`src/rtl/bcd7seg_scan_mux.sv`:
```
// Time-multiplexed BCD-to-7-segment driver: double-buffered digits, blank-slot scan FSM, runtime polarity.
// Optional leading-zero blanking (adds port blank_lz) when BCD7SEG_LZ_BLANK_EN is defined.
module bcd7seg_scan_mux #(
    parameter int N_DIGITS = 4,
    parameter int SCAN_DIV = 1000
) (
    input  logic                  clk,
    input  logic                  rst_n,
    input  logic [4*N_DIGITS-1:0] bcd,
    input  logic                  load,
    input  logic                  common_cathode,
`ifdef BCD7SEG_LZ_BLANK_EN
    input  logic                  blank_lz,
`endif
    output logic [6:0]            seg,
    output logic [N_DIGITS-1:0]   dig_en,
    output logic                  frame_done
);

    localparam int CNT_W = $clog2(SCAN_DIV);
    localparam int IDX_W = (N_DIGITS > 1) ? $clog2(N_DIGITS) : 1;
    localparam logic [CNT_W-1:0] CNT_LAST = CNT_W'(SCAN_DIV - 1);
    localparam logic [IDX_W-1:0] IDX_LAST = IDX_W'(N_DIGITS - 1);

    typedef enum logic {BLANK, ON} state_t;

    state_t                state_q, state_d;
    logic [CNT_W-1:0]      cnt_q, cnt_d;
    logic [IDX_W-1:0]      idx_q, idx_d;
    logic [4*N_DIGITS-1:0] pend_q, disp_q;
    logic                  copy;

    logic [3:0]            cur_digit;
    logic                  cur_blank;
    logic [6:0]            seg_d;
    logic [N_DIGITS-1:0]   en_d;
    logic                  fd_d;

    logic [6:0]            seg_p1;
    logic [N_DIGITS-1:0]   en_p1;
    logic                  fd_p1;

    function automatic logic [6:0] dec7(input logic [3:0] v);
        case (v)
            4'd0:    dec7 = 7'b1111110;
            4'd1:    dec7 = 7'b0110000;
            4'd2:    dec7 = 7'b1101101;
            4'd3:    dec7 = 7'b1111001;
            4'd4:    dec7 = 7'b0110011;
            4'd5:    dec7 = 7'b1011011;
            4'd6:    dec7 = 7'b1011111;
            4'd7:    dec7 = 7'b1110000;
            4'd8:    dec7 = 7'b1111111;
            4'd9:    dec7 = 7'b1111011;
            default: dec7 = 7'b0000001;
        endcase
    endfunction

    // Scan FSM next state; the pending buffer is promoted when leaving the digit-0 blank slot.
    always_comb begin
        state_d = state_q;
        cnt_d   = cnt_q;
        idx_d   = idx_q;
        copy    = 1'b0;
        case (state_q)
            BLANK: begin
                state_d = ON;
                cnt_d   = '0;
                copy    = (idx_q == '0);
            end
            ON: begin
                if (cnt_q == CNT_LAST) begin
                    state_d = BLANK;
                    cnt_d   = '0;
                    idx_d   = (idx_q == IDX_LAST) ? '0 : idx_q + 1'b1;
                end else begin
                    cnt_d = cnt_q + 1'b1;
                end
            end
            default: state_d = BLANK;
        endcase
    end

    always_ff @(posedge clk or negedge rst_n) begin
        if (!rst_n) begin
            state_q <= BLANK;
            cnt_q   <= '0;
            idx_q   <= '0;
            pend_q  <= '0;
            disp_q  <= '0;
        end else begin
            state_q <= state_d;
            cnt_q   <= cnt_d;
            idx_q   <= idx_d;
            if (load) pend_q <= bcd;
            if (copy) disp_q <= pend_q;
        end
    end

    // Digit select, optional leading-zero suppression and decode for the current slot.
    always_comb begin
        logic lead_zero;
        logic [N_DIGITS-1:0] lz;
        cur_digit = '0;
        cur_blank = 1'b0;
        lz        = '0;
        lead_zero = 1'b1;
        for (int i = N_DIGITS - 1; i >= 1; i--) begin
            lead_zero = lead_zero && (disp_q[4*i +: 4] == 4'd0);
            lz[i]     = lead_zero;
        end
        en_d = '0;
        for (int i = 0; i < N_DIGITS; i++) begin
            if (idx_q == IDX_W'(i)) begin
                cur_digit = disp_q[4*i +: 4];
`ifdef BCD7SEG_LZ_BLANK_EN
                cur_blank = blank_lz && lz[i];
`else
                cur_blank = 1'b0;
`endif
                en_d[i]   = (state_q == ON);
            end
        end
        seg_d = (state_q == ON && !cur_blank) ? dec7(cur_digit) : 7'b0000000;
        fd_d  = (state_q == ON) && (cnt_q == CNT_LAST) && (idx_q == IDX_LAST);
    end

    // Output register stage (active-high internally).
    always_ff @(posedge clk or negedge rst_n) begin
        if (!rst_n) begin
            seg_p1 <= '0;
            en_p1  <= '0;
            fd_p1  <= 1'b0;
        end else begin
            seg_p1 <= seg_d;
            en_p1  <= en_d;
            fd_p1  <= fd_d;
        end
    end

    assign seg        = seg_p1 ~^ {7{common_cathode}};
    assign dig_en     = en_p1 ~^ {N_DIGITS{common_cathode}};
    assign frame_done = fd_p1;

endmodule

```
`config.mk`:
```
export PLATFORM = asap7
export DESIGN_NAME = bcd7seg_scan_mux
export DESIGN_NICKNAME = d
export VERILOG_FILES = /design/src/rtl/bcd7seg_scan_mux.sv
export SDC_FILE = /design/constraint.sdc
export NUM_CORES = 1
export LEC_CHECK = 0
export ABC_AREA = 1
export BUFFER_PORTS_ARGS = -buffer_cell BUFx2_ASAP7_75t_R
export CORE_UTILIZATION = 50
export CORNER = TC
export CTS_BUF_LIST = BUFx4_ASAP7_75t_R
export CTS_CLUSTER_DIAMETER = 30
export CTS_CLUSTER_SIZE = 25
export DETAILED_ROUTE_END_ITERATION = 6
export PLACE_DENSITY_LB_ADDON = 0.1
export SETUP_SLACK_MARGIN = 50.0
export SKIP_CTS_REPAIR_TIMING = 1
export SLEW_MARGIN = 25
export SYNTH_ARGS = -nofsm -noshare
export SYNTH_HDL_FRONTEND = slang
export SYNTH_SLANG_ARGS = --single-unit
```
`constraint.sdc`:
```
# times in ps, capacitances in fF
create_clock -name clk -period 247 [get_ports clk]
set_input_delay 0 -clock clk [delete_from_list [all_inputs] [get_ports clk]]
set_output_delay 0 -clock clk [all_outputs]
set_load 5 [all_outputs]
```
==> key figures, run 1 <==
Drt
  • DRT iter0 DRCs: 36
  • Drt pass-1 iters: 3
  • Drt wl/cell: around 1.4 microns
  • Post-route DRC: 0
  • Vias per cell: between 5 and 6
  • Post-route ant nets: 0
  • Total detailed-routing wirelength: about 740 microns
  • Vias: 2942

Logic synthesis
  • Seq/Total Area, Yosys: 0.500
  • Mapped Avg Cell Area: ~0.16 sq um
  • Top post-synthesis cells by area: DFFASRHQNx1, NOR2x1, OAI21x1
  • Largest area contributor in the netlist: DFFASRHQNx1
  • Cells after Synth: between 200 and 300
  • Register bit total from synthesis: 57
  • Synth warnings: 1
  • Post-synth top area share: 0.500
  • Mapped Area: ~43 sq um
  • Cell variety after synth: 29

Run status
  • Status: finished, violations left
  • Failing checks: hold timing, setup timing

Critical path
  • Worst Path Max Fanout: 6
  • Critical path class: reg -> reg
  • Crit path buf inv count: 4
  • Setup crit start kind: flip-flop
  • Worst EP arrival: a little under 300 ps
  • CP cell instances: BUFx6f, NOR2x2, BUFx6f, AOI22x1, NAND2x2, BUFx3, NAND2x2, BUFx3, AOI21x1
  • Peak per-stage delay on the critical path: roughly 60 ps
  • Setup crit end kind: flip-flop
  • Critical Path RT: roughly 290 ps
  • Slowest cell on the critical path: DFFASRHQNx1
  • Critical path's top delay family: buffers and inverters

Timing
  • Slew Limit Fails: 0
  • Final setup vio count: 6
  • Max Clock Skew: between 3 and 4 ps
  • Worst hold slack: -0.773 ps
  • Final-report hold violation count: 1
  • Rel. slew slack: 0.562
  • Setup WS post-layout: -8.72 ps
  • Final period util: 1.04
  • Setup TNS: -38.6 ps
  • Max Clk Rate: between 3000 and 4000 MHz
  • Worst Tran Pin Value: roughly 140 ps
  • Post-route minimum period: about 260 ps
  • RSZ-0062 raised after global routing: yes

Power
  • Pwr Total: a little over 500 uW
  • Peak VDD IR: just under 0.003 V
  • Leak Pwr: slightly below 50 nW
  • P per Cell Area: approximately 8400 mW/mm^2

Final layout
  • Fillers: around 450
  • Non-filler cells, final: about 540
  • Post-route cell area: 60.0 sq um
  • Sequential cell area: 21.6 sq um
  • Share of post-route cells with drive strength above 1: 0.439
  • Antenna diodes: 0
  • Area Overhead vs Synth: 38.9%
  • Final Core Density: 0.708
  • Multi-input gate area: between 15 and 20 sq um
  • Nets: 490

CTS
  • Clock slew at reported path FFs: slightly above 20 ps
  • H-tree depth: 3
  • Clock Latency Late Sink: between 60 and 70 ps
  • Clk Tree Root Cell: BUFx4
  • CTS tree: built
  • CTS Buf Count: 9
  • TritonCTS Sinks: 57
  • Clk buf depth: 2

Placed design
  • Dpl cells: roughly 460
  • Placer Congestion: 0.535
  • PortBufs: 31
  • Worst slack at placement: -11.7 ps
  • Dpl hpwl: between 500 and 600 microns
  • Placed cell area: 52.8 sq um

Die
  • Ports: 32
  • Initial Util: 0.509
  • Core ar.: approximately 85 sq um
  • Die W: 11.3 microns
  • Chip Height: 11.3 microns
  • Die area: ~130 sq um
  • Row count: 34

Global routing
  • Largest net degree at the start of global routing: 33
  • Vias in the first global route: approximately 2.5k
  • Congestion Overflow GR: 0
  • GR Util All Layers: 0.0702
  • First-pass GRT wire length: 1120 microns

Min path
  • Worst Hold Class: in -> async

Job
  • Maxcap violations: 0
-- path summary, 6_finish.rpt --
kind,end,slack [ps],depth (start not counted),start
max in group asynchronous,disp_q[14],191,5,rst_n
hold reg to reg,disp_q[10],59,1,disp_q[10]
setup / recovery,seg_p1[2],-9,9,idx_q[1]
hold / removal,disp_q[11],-0.8,5,rst_n
min in group clk,pend_q[8],7,5,bcd[8]
setup reg to reg,seg_p1[2],-9,9,idx_q[1]
-- final cells by class --
| class | instances | area share |
|---|---|---|
| Tie cell | 57 | 0.0416 |
| Clock inverter | 6 | 0.00608 |
| Clock buffer | 9 | 0.0153 |
| Timing Repair Buffer | 137 | 0.193 |
| Sequential cell | 57 | 0.360 |
| Inverter | 28 | 0.0243 |
| Multi-Input combinational cell | 180 | 0.327 |
| Tap cell | 68 | 0.0330 |
-- layout by cell type (no fill, tap or decap), types with 2 or more instances in the layout --
cell type	count
AND3x1	2
OAI22x1	4
NAND3x1	3
AND2x2	6
TIEHIx1	57
NAND2x1	18
NOR2x1	43
OAI21x1	18
BUFx4	9
INVx1	20
OA21x2	10
INVx3	2
DFFASRHQNx1	57
BUFx2	83
BUFx6f	11
NOR2x2	7
AOI21x1	14
XOR2x2	13
AO21x1	18
OR3x1	9
BUFx3	41
INVx2	10
NAND2x2	8
-- cells by family after synthesis --
| family | count (synthesis) | share of synthesized area |
|---|---|---|
| simple gates | 100 | 0.221 |
| compound gates | 66 | 0.166 |
| flops | 57 | 0.500 |
| buf+inv | 39 | 0.0598 |
| xor+xnor | 14 | 0.0520 |
| other cells | 1 | 0.00101 |
-- metal layers --
| layer | wire length, microns | global-route usage | vias to the layer above |
|---|---|---|---|
| M1 | - | - | 1211 |
| M5 | 18 | 0.0231 | 0 |
| M7 | 0 | 0 | - |
| M3 | 372 | 0.136 | 106 |
| M4 | 61 | 0.0297 | 13 |
| M6 | 0 | 0 | 0 |
| M2 | 283 | 0.157 | 1612 |
-- state kept, by name, summed over array words and instances (netlist names) --
register    count
disp_q         16
seg_p1          7
en_p1           4
cnt_q          10
state_q         1
frame_done      1
pend_q         16
idx_q           2
-- synth_stat cells, drive strengths merged --
cell       number
DFFASRHQN      57
NOR2           50
INV            28
NAND2          26
AO21           18
OAI21          18
AOI21          14
XOR2           13
BUF            11
OA21           10
OR3             9
AND2            7
OAI22           4
NAND3           3
AND3            2
NOR3            2
AND4            1
AOI22           1
OA211           1
TIEHI           1
XNOR2           1
-- worst reg2reg max path: stages (launching register included) --
cell	delay, ps
DFFASRHQNx1	62
BUFx6f	28
NOR2x2	21
BUFx6f	22
AOI22x1	15
NAND2x2	25
BUFx3	25
NAND2x2	10
BUFx3	21
AOI21x1	10
-- where the power goes --
part | total, mW | leakage (nW) | internal, mW | switching (mW)
clock | 0.172 | 1.41 | 0.0718 | 0.0998
sequential | 0.229 | 9.80 | 0.219 | 0.0108
combinational | 0.106 | 37.9 | 0.0512 | 0.0543
total | 0.507 | 49.2 | 0.342 | 0.165
Note: power is estimated with default switching activity, not from simulation.
==> run 2, diff against run 1 <==
--- a/config.mk
+++ b/config.mk
@@ -7,7 +7,7 @@
 export LEC_CHECK = 0
 export ABC_AREA = 1
 export BUFFER_PORTS_ARGS = -buffer_cell BUFx2_ASAP7_75t_R
-export CORE_UTILIZATION = 50
+export CORE_UTILIZATION = 55
 export CORNER = TC
 export CTS_BUF_LIST = BUFx4_ASAP7_75t_R
 export CTS_CLUSTER_DIAMETER = 30
==> run 2 against run 1 <==
Effect of this change:
- the run ends with setup timing unresolved
- non-clock buffer count down 12
- clock power up 9%
- via count down 0.14%
- utilization up 6.8 points
- final area down 1.7%
- register-to-register slack about the same
- worst hold slack better by 8.2 ps
- first-iteration DRC count up 28%
- global-route usage down 0.14 points
- count of clock-buffer cells in the layout unchanged
- critical path type unchanged
- largest power group unchanged
==> key figures, run 2 (same netlist as run 1, synthesis figures left out) <==
Run status
  • Status: finished, violations left
  • Failing checks: setup timing

Die
  • Die W: about 11 microns
  • Core ar.: between 70 and 80 sq um
  • Ports: 32
  • Die area: about 120 sq um
  • Row count: 32
  • Chip Height: between 10 and 15 microns
  • Initial Util: 0.568

Power
  • Leak Pwr: roughly 47 nW
  • P per Cell Area: 8850 mW/mm^2
  • Peak VDD IR: roughly 0.0025 V
  • Pwr Total: 522 uW

Global routing
  • Largest net degree at the start of global routing: 33
  • Vias in the first global route: about 2.4k
  • Congestion Overflow GR: 0
  • First-pass GRT wire length: roughly 1100 microns
  • GR Util All Layers: 0.0688

Timing
  • Post-route minimum period: approximately 260 ps
  • RSZ-0062 raised after global routing: yes
  • Final-report hold violation count: 0
  • Rel. slew slack: 0.569
  • Final setup vio count: 6
  • Final period util: 1.04
  • Max Clock Skew: ~4.2 ps
  • Setup WS post-layout: -9.69 ps
  • Slew Limit Fails: 0
  • Max Clk Rate: 3900 MHz
  • Worst hold slack: around 7.4 ps
  • Worst Tran Pin Value: 138 ps
  • Setup TNS: -49.9 ps

CTS
  • CTS tree: built
  • Clock slew at reported path FFs: roughly 23 ps
  • Clk Tree Root Cell: BUFx4
  • CTS Buf Count: 9
  • Clk buf depth: 2
  • Clock Latency Late Sink: 61 ps
  • H-tree depth: 3
  • TritonCTS Sinks: 57

Min path
  • Hold path cells: 5
  • Hold Path End: pend_q[4]
  • Worst Hold Class: in -> reg
  • Hold_sp: bcd[4]

Drt
  • Drt wl/cell: about 1.4 microns
  • DRT iter0 DRCs: 46
  • Post-route DRC: 0
  • Total detailed-routing wirelength: roughly 720 microns
  • Vias per cell: 5.57
  • Post-route ant nets: 0
  • Drt pass-1 iters: 3
  • Vias: ~3k

Critical path
  • R2R Path Start: idx_q[1]
  • R2R Path End: seg_p1[4]
  • Critical Path RT: 289 ps
  • FF-to-FF path depth: 9
  • Worst EP arrival: between 200 and 300 ps
  • Worst Path Max Fanout: 7
  • Critical path class: reg -> reg
  • Setup crit start kind: flip-flop
  • Setup crit end kind: flip-flop
  • Reg2reg setup slack: -10 ps

Placed design
  • Placer Congestion: between 0.5 and 0.6
  • PortBufs: 31
  • Dpl hpwl: around 500 microns
  • Worst slack at placement: -13.6 ps

Final layout
  • Antenna diodes: 0
  • Commonest non-fill, non-tap cell in the layout: BUFx2
  • Area Overhead vs Synth: 36.6%
  • Multi-input gate area: 19.7 sq um
  • Largest regs: disp_q (16), pend_q (16), cnt_q (10)
  • Share of post-route cells with drive strength above 1: 0.425
  • Nets: around 480
  • Fillers: 342
  • Commonest cells after routing, fill and taps aside: BUFx2, DFFASRHQNx1, TIEHIx1
  • Sequential cell area: between 20 and 25 sq um

Job
  • Maxcap violations: 0
==> run 2: changes by cell type in the layout (fill, tap and decap cells not counted), sizes merged <==
cell	before	now
BUF	146	134
INV	34	35
==> run 2: layout make-up <==
cell class / count / area share
Clock buffer: 9 / 0.0156
Timing Repair Buffer: 125 / 0.176
Multi-Input combinational cell: 180 / 0.334
Inverter: 28 / 0.0242
Tie cell: 57 / 0.0423
Clock inverter: 7 / 0.00939
Sequential cell: 57 / 0.366
Tap cell: 64 / 0.0316
==> run 2: worst max-delay path, cell delays in order, from the launching register on <==
cell         delay (ps)
DFFASRHQNx1          62
BUFx6f               29
NOR2x2               25
INVx3                13
BUFx6f               20
OAI22x1              13
NOR2x1               21
NAND2x1              22
NOR2x1               19
NOR2x2               12
==> run 2: where the power goes <==
| part | switching (mW) | internal (mW) | total [mW] |
|---|---|---|---|
| clock network | 0.111 | 0.0774 | 0.188 |
| registers | 0.0132 | 0.218 | 0.232 |
| logic | 0.0536 | 0.0493 | 0.103 |
| total | 0.177 | 0.345 | 0.522 |
==> run 2: how the worst max path moves through the flow <==
stage / depth (start not counted) / endpoint / slack [ps] / from
after floorplan: 8 / seg_p1[1] / -16 / idx_q[1]
after global placement: 10 / seg_p1[3] / -9 / idx_q[1]
after detailed placement: 10 / seg_p1[3] / -14 / idx_q[1]
after CTS: 10 / seg_p1[3] / -14 / idx_q[1]
after global routing: 10 / seg_p1[3] / -18 / idx_q[1]
final: 9 / seg_p1[4] / -10 / idx_q[1]
==> run 2: routing by layer <==
layer,wire [microns],vias to the layer above,global-route usage
M1,-,1188,-
M2,271,1587,0.157
M3,374,148,0.131
M4,64,15,0.0261
M5,13,0,0.0264
M6,0,0,0
M7,0,-,0
==> run 2: per-stage QoR <==
stage | instance area (sq um) | utilization | cells
CTS | 53.5 | 0.704 | 468
floorplan | 45.7 | - | 333
global route | 59.0 | 0.776 | 527
global placement | 52.1 | 0.684 | 452
detailed placement | 52.1 | 0.684 | 452
finish | 59.0 | 0.776 | 527
==> run 3, diff against run 2 <==
--- a/config.mk
+++ b/config.mk
@@ -5,8 +5,8 @@
 export SDC_FILE = /design/constraint.sdc
 export NUM_CORES = 1
 export LEC_CHECK = 0
-export ABC_AREA = 1
 export BUFFER_PORTS_ARGS = -buffer_cell BUFx2_ASAP7_75t_R
+export CORE_MARGIN = 1.2
 export CORE_UTILIZATION = 55
 export CORNER = TC
 export CTS_BUF_LIST = BUFx4_ASAP7_75t_R
==> run 3 against run 2 <==
Effect of this change:
- the flow still finishes with violations (setup timing)
- largest cell class unchanged
- sequential power is 2% lower
- critical path depth is 3 lower
- critical path type unchanged
- highest routed layer unchanged
- area after synthesis fell by 7.6%
==> key figures, run 3 <==
Logic synthesis
  • Top FF cell, synth: DFFASRHQNx1
  • Post-synth top area share: 0.541
  • Synth top cells by count: DFFASRHQNx1, NAND2x1, AO21x1, NOR2x1, INVx1
  • Seq/Total Area, Yosys: 0.541
  • Top-count cell post-synth: DFFASRHQNx1
  • Register bit total from synthesis: 57
  • Mapped Area: between 30 and 40 sq um
  • Synth warnings: 1
  • Largest area contributor in the netlist: DFFASRHQNx1
  • Cells after Synth: ~250
  • Mapped Avg Cell Area: roughly 0.16 sq um
  • Cell variety after synth: 28
  • Asr flop ratio synth: 1.00
  • Top post-synthesis cells by area: DFFASRHQNx1, XOR2x2, NAND2x1

Placed design
  • Dpl hpwl: between 400 and 500 microns
  • Placer Congestion: ~0.56
  • PortBufs: 31
  • Dpl cells: just over 400

Timing
  • Final period util: 1.07
  • RSZ-0062 raised after global routing: yes
  • Final-report hold violation count: 0
  • Setup WS post-layout: -16.9 ps
  • Post-route minimum period: 264 ps
  • Worst hold slack: roughly 7.3 ps
  • Max Clock Skew: ~3.8 ps
  • Slew Limit Fails: 0
  • Max Clk Rate: 3790 MHz
  • Rel. slew slack: 0.279
  • Final setup vio count: 8
  • Worst Tran Pin Value: approximately 230 ps
  • Setup TNS: -57.0 ps

Critical path
  • Critical path class: reg -> reg
  • Setup crit end kind: flip-flop
  • FF-to-FF path depth: 6
  • Setup crit start kind: flip-flop
  • Reg2reg setup slack: -17 ps
  • R2R Path End: seg_p1[3]
  • Worst EP arrival: about 300 ps
  • R2R Path Start: idx_q[0]
  • Worst Path Max Fanout: 9
  • Critical Path RT: roughly 290 ps
  • Worst setup path end: seg_p1[3]
  • Critical path origin: idx_q[0]

Global routing
  • Largest net degree at the start of global routing: between 50 and 60
  • Vias in the first global route: 2411
  • First-pass GRT wire length: 1060 microns
  • Congestion Overflow GR: 0
  • GR Util All Layers: 0.0666

Final layout
  • Non-filler cells, final: between 400 and 500
  • Nets: roughly 440
  • Share of post-route cells with drive strength above 1: 0.478
  • Largest regs: disp_q (16), pend_q (16), cnt_q (10)
  • Area Overhead vs Synth: 35.6%
  • Commonest non-fill, non-tap cell in the layout: BUFx2
  • Fillers: 320
  • Commonest cells after routing, fill and taps aside: BUFx2, DFFASRHQNx1, TIEHIx1
  • Antenna diodes: 0

Drt
  • Post-route ant nets: 0
  • Post-route DRC: 0
  • Vias per cell: ~5.7
  • Vias: about 2.8k
  • Drt pass-1 iters: 3
  • DRT iter0 DRCs: 39
  • Drt wl/cell: between 1 and 1.5 microns
  • Total detailed-routing wirelength: approximately 690 microns

CTS
  • TritonCTS Sinks: 57
  • CTS Buf Count: 9
  • Clock Latency Late Sink: a little over 60 ps
  • CTS tree: built
  • Clk buf depth: 2
  • Clock slew at reported path FFs: 21 ps
  • H-tree depth: 3
  • Clk Tree Root Cell: BUFx4

Die
  • Die area: around 120 sq um
  • Core ar.: roughly 70 sq um
  • Ports: 32
  • Die W: ~11 microns
  • Chip Height: between 10 and 15 microns
  • Row count: 30
  • Initial Util: 0.585

Min path
  • Worst Hold Class: in -> reg

Run status
  • Failing checks: setup timing
  • Status: finished, violations left

Power
  • P per Cell Area: between 9000 and 10000 mW/mm^2
  • Leak Pwr: around 40 nW
  • Pwr Total: approximately 500 uW
  • Peak VDD IR: roughly 0.0030 V

Job
  • Maxcap violations: 0
run 3: area by class of cell:
type | count | area (sq um) | share of cell area
inverter | 17 | 0.802 | 0.0148
tie | 57 | 2.49 | 0.0461
clock buffer | 9 | 0.919 | 0.0170
timing repair buffer | 122 | 9.59 | 0.177
multi-input combinational | 160 | 16.5 | 0.305
sequential | 57 | 21.6 | 0.399
tap | 60 | 1.75 | 0.0323
clock inverter | 7 | 0.467 | 0.00862
run 3: power breakdown:
group          internal (mW)  total (mW)  switching, mW
registers              0.218       0.228         0.0102
logic                 0.0531       0.103         0.0500
clock network         0.0743       0.179          0.104
run 3: worst min path at each step:
stage                 start    endpoint  slack (ps)  depth (start not counted)
detailed placement  bcd[10]  pend_q[10]          24                          2
global route         bcd[7]   pend_q[7]           5                          5
finish              bcd[13]  pend_q[13]           7                          5
floorplan             rst_n    cnt_q[0]         -21                          0
CTS                 bcd[15]  pend_q[15]         -44                          2
global placement    bcd[11]  pend_q[11]          23                          2
run 3: cell families after synthesis:
| group | Yosys count | synth area share |
|---|---|---|
| flip-flops | 57 | 0.541 |
| buffers and inverters | 30 | 0.0486 |
| AND/OR/NAND/NOR | 86 | 0.194 |
| AO/OA/AOI/OAI | 59 | 0.154 |
| other | 1 | 0.00110 |
| XOR/XNOR | 15 | 0.0606 |
run 3: metrics by stage:
step	instance area, sq um	util	setup WS (ps)
6_report	54.1	0.793	-16.9
3_5_place_dp	48.3	0.708	-14.8
2_1_floorplan	42.6	-	-33.0
4_1_cts	49.7	0.728	-16.2
5_1_grt	54.1	0.793	-20.3
3_3_place_gp	48.3	0.708	-10.7
run 3: critical path: stages, from the launching register on:
cell,delay [ps]
DFFASRHQNx1,64
BUFx6f,28
NAND2x1,10
OA211x2,37
OR4x2,56
NAND2x1,15
AND4x2,35
run 3: metal layers:
layer	GRT usage	up-vias	routed length (microns)
M1	-	1111	-
M2	0.147	1522	251
M3	0.129	153	356
M4	0.0229	20	59
M5	0.0282	0	21
M6	0	0	0
M7	0	-	0
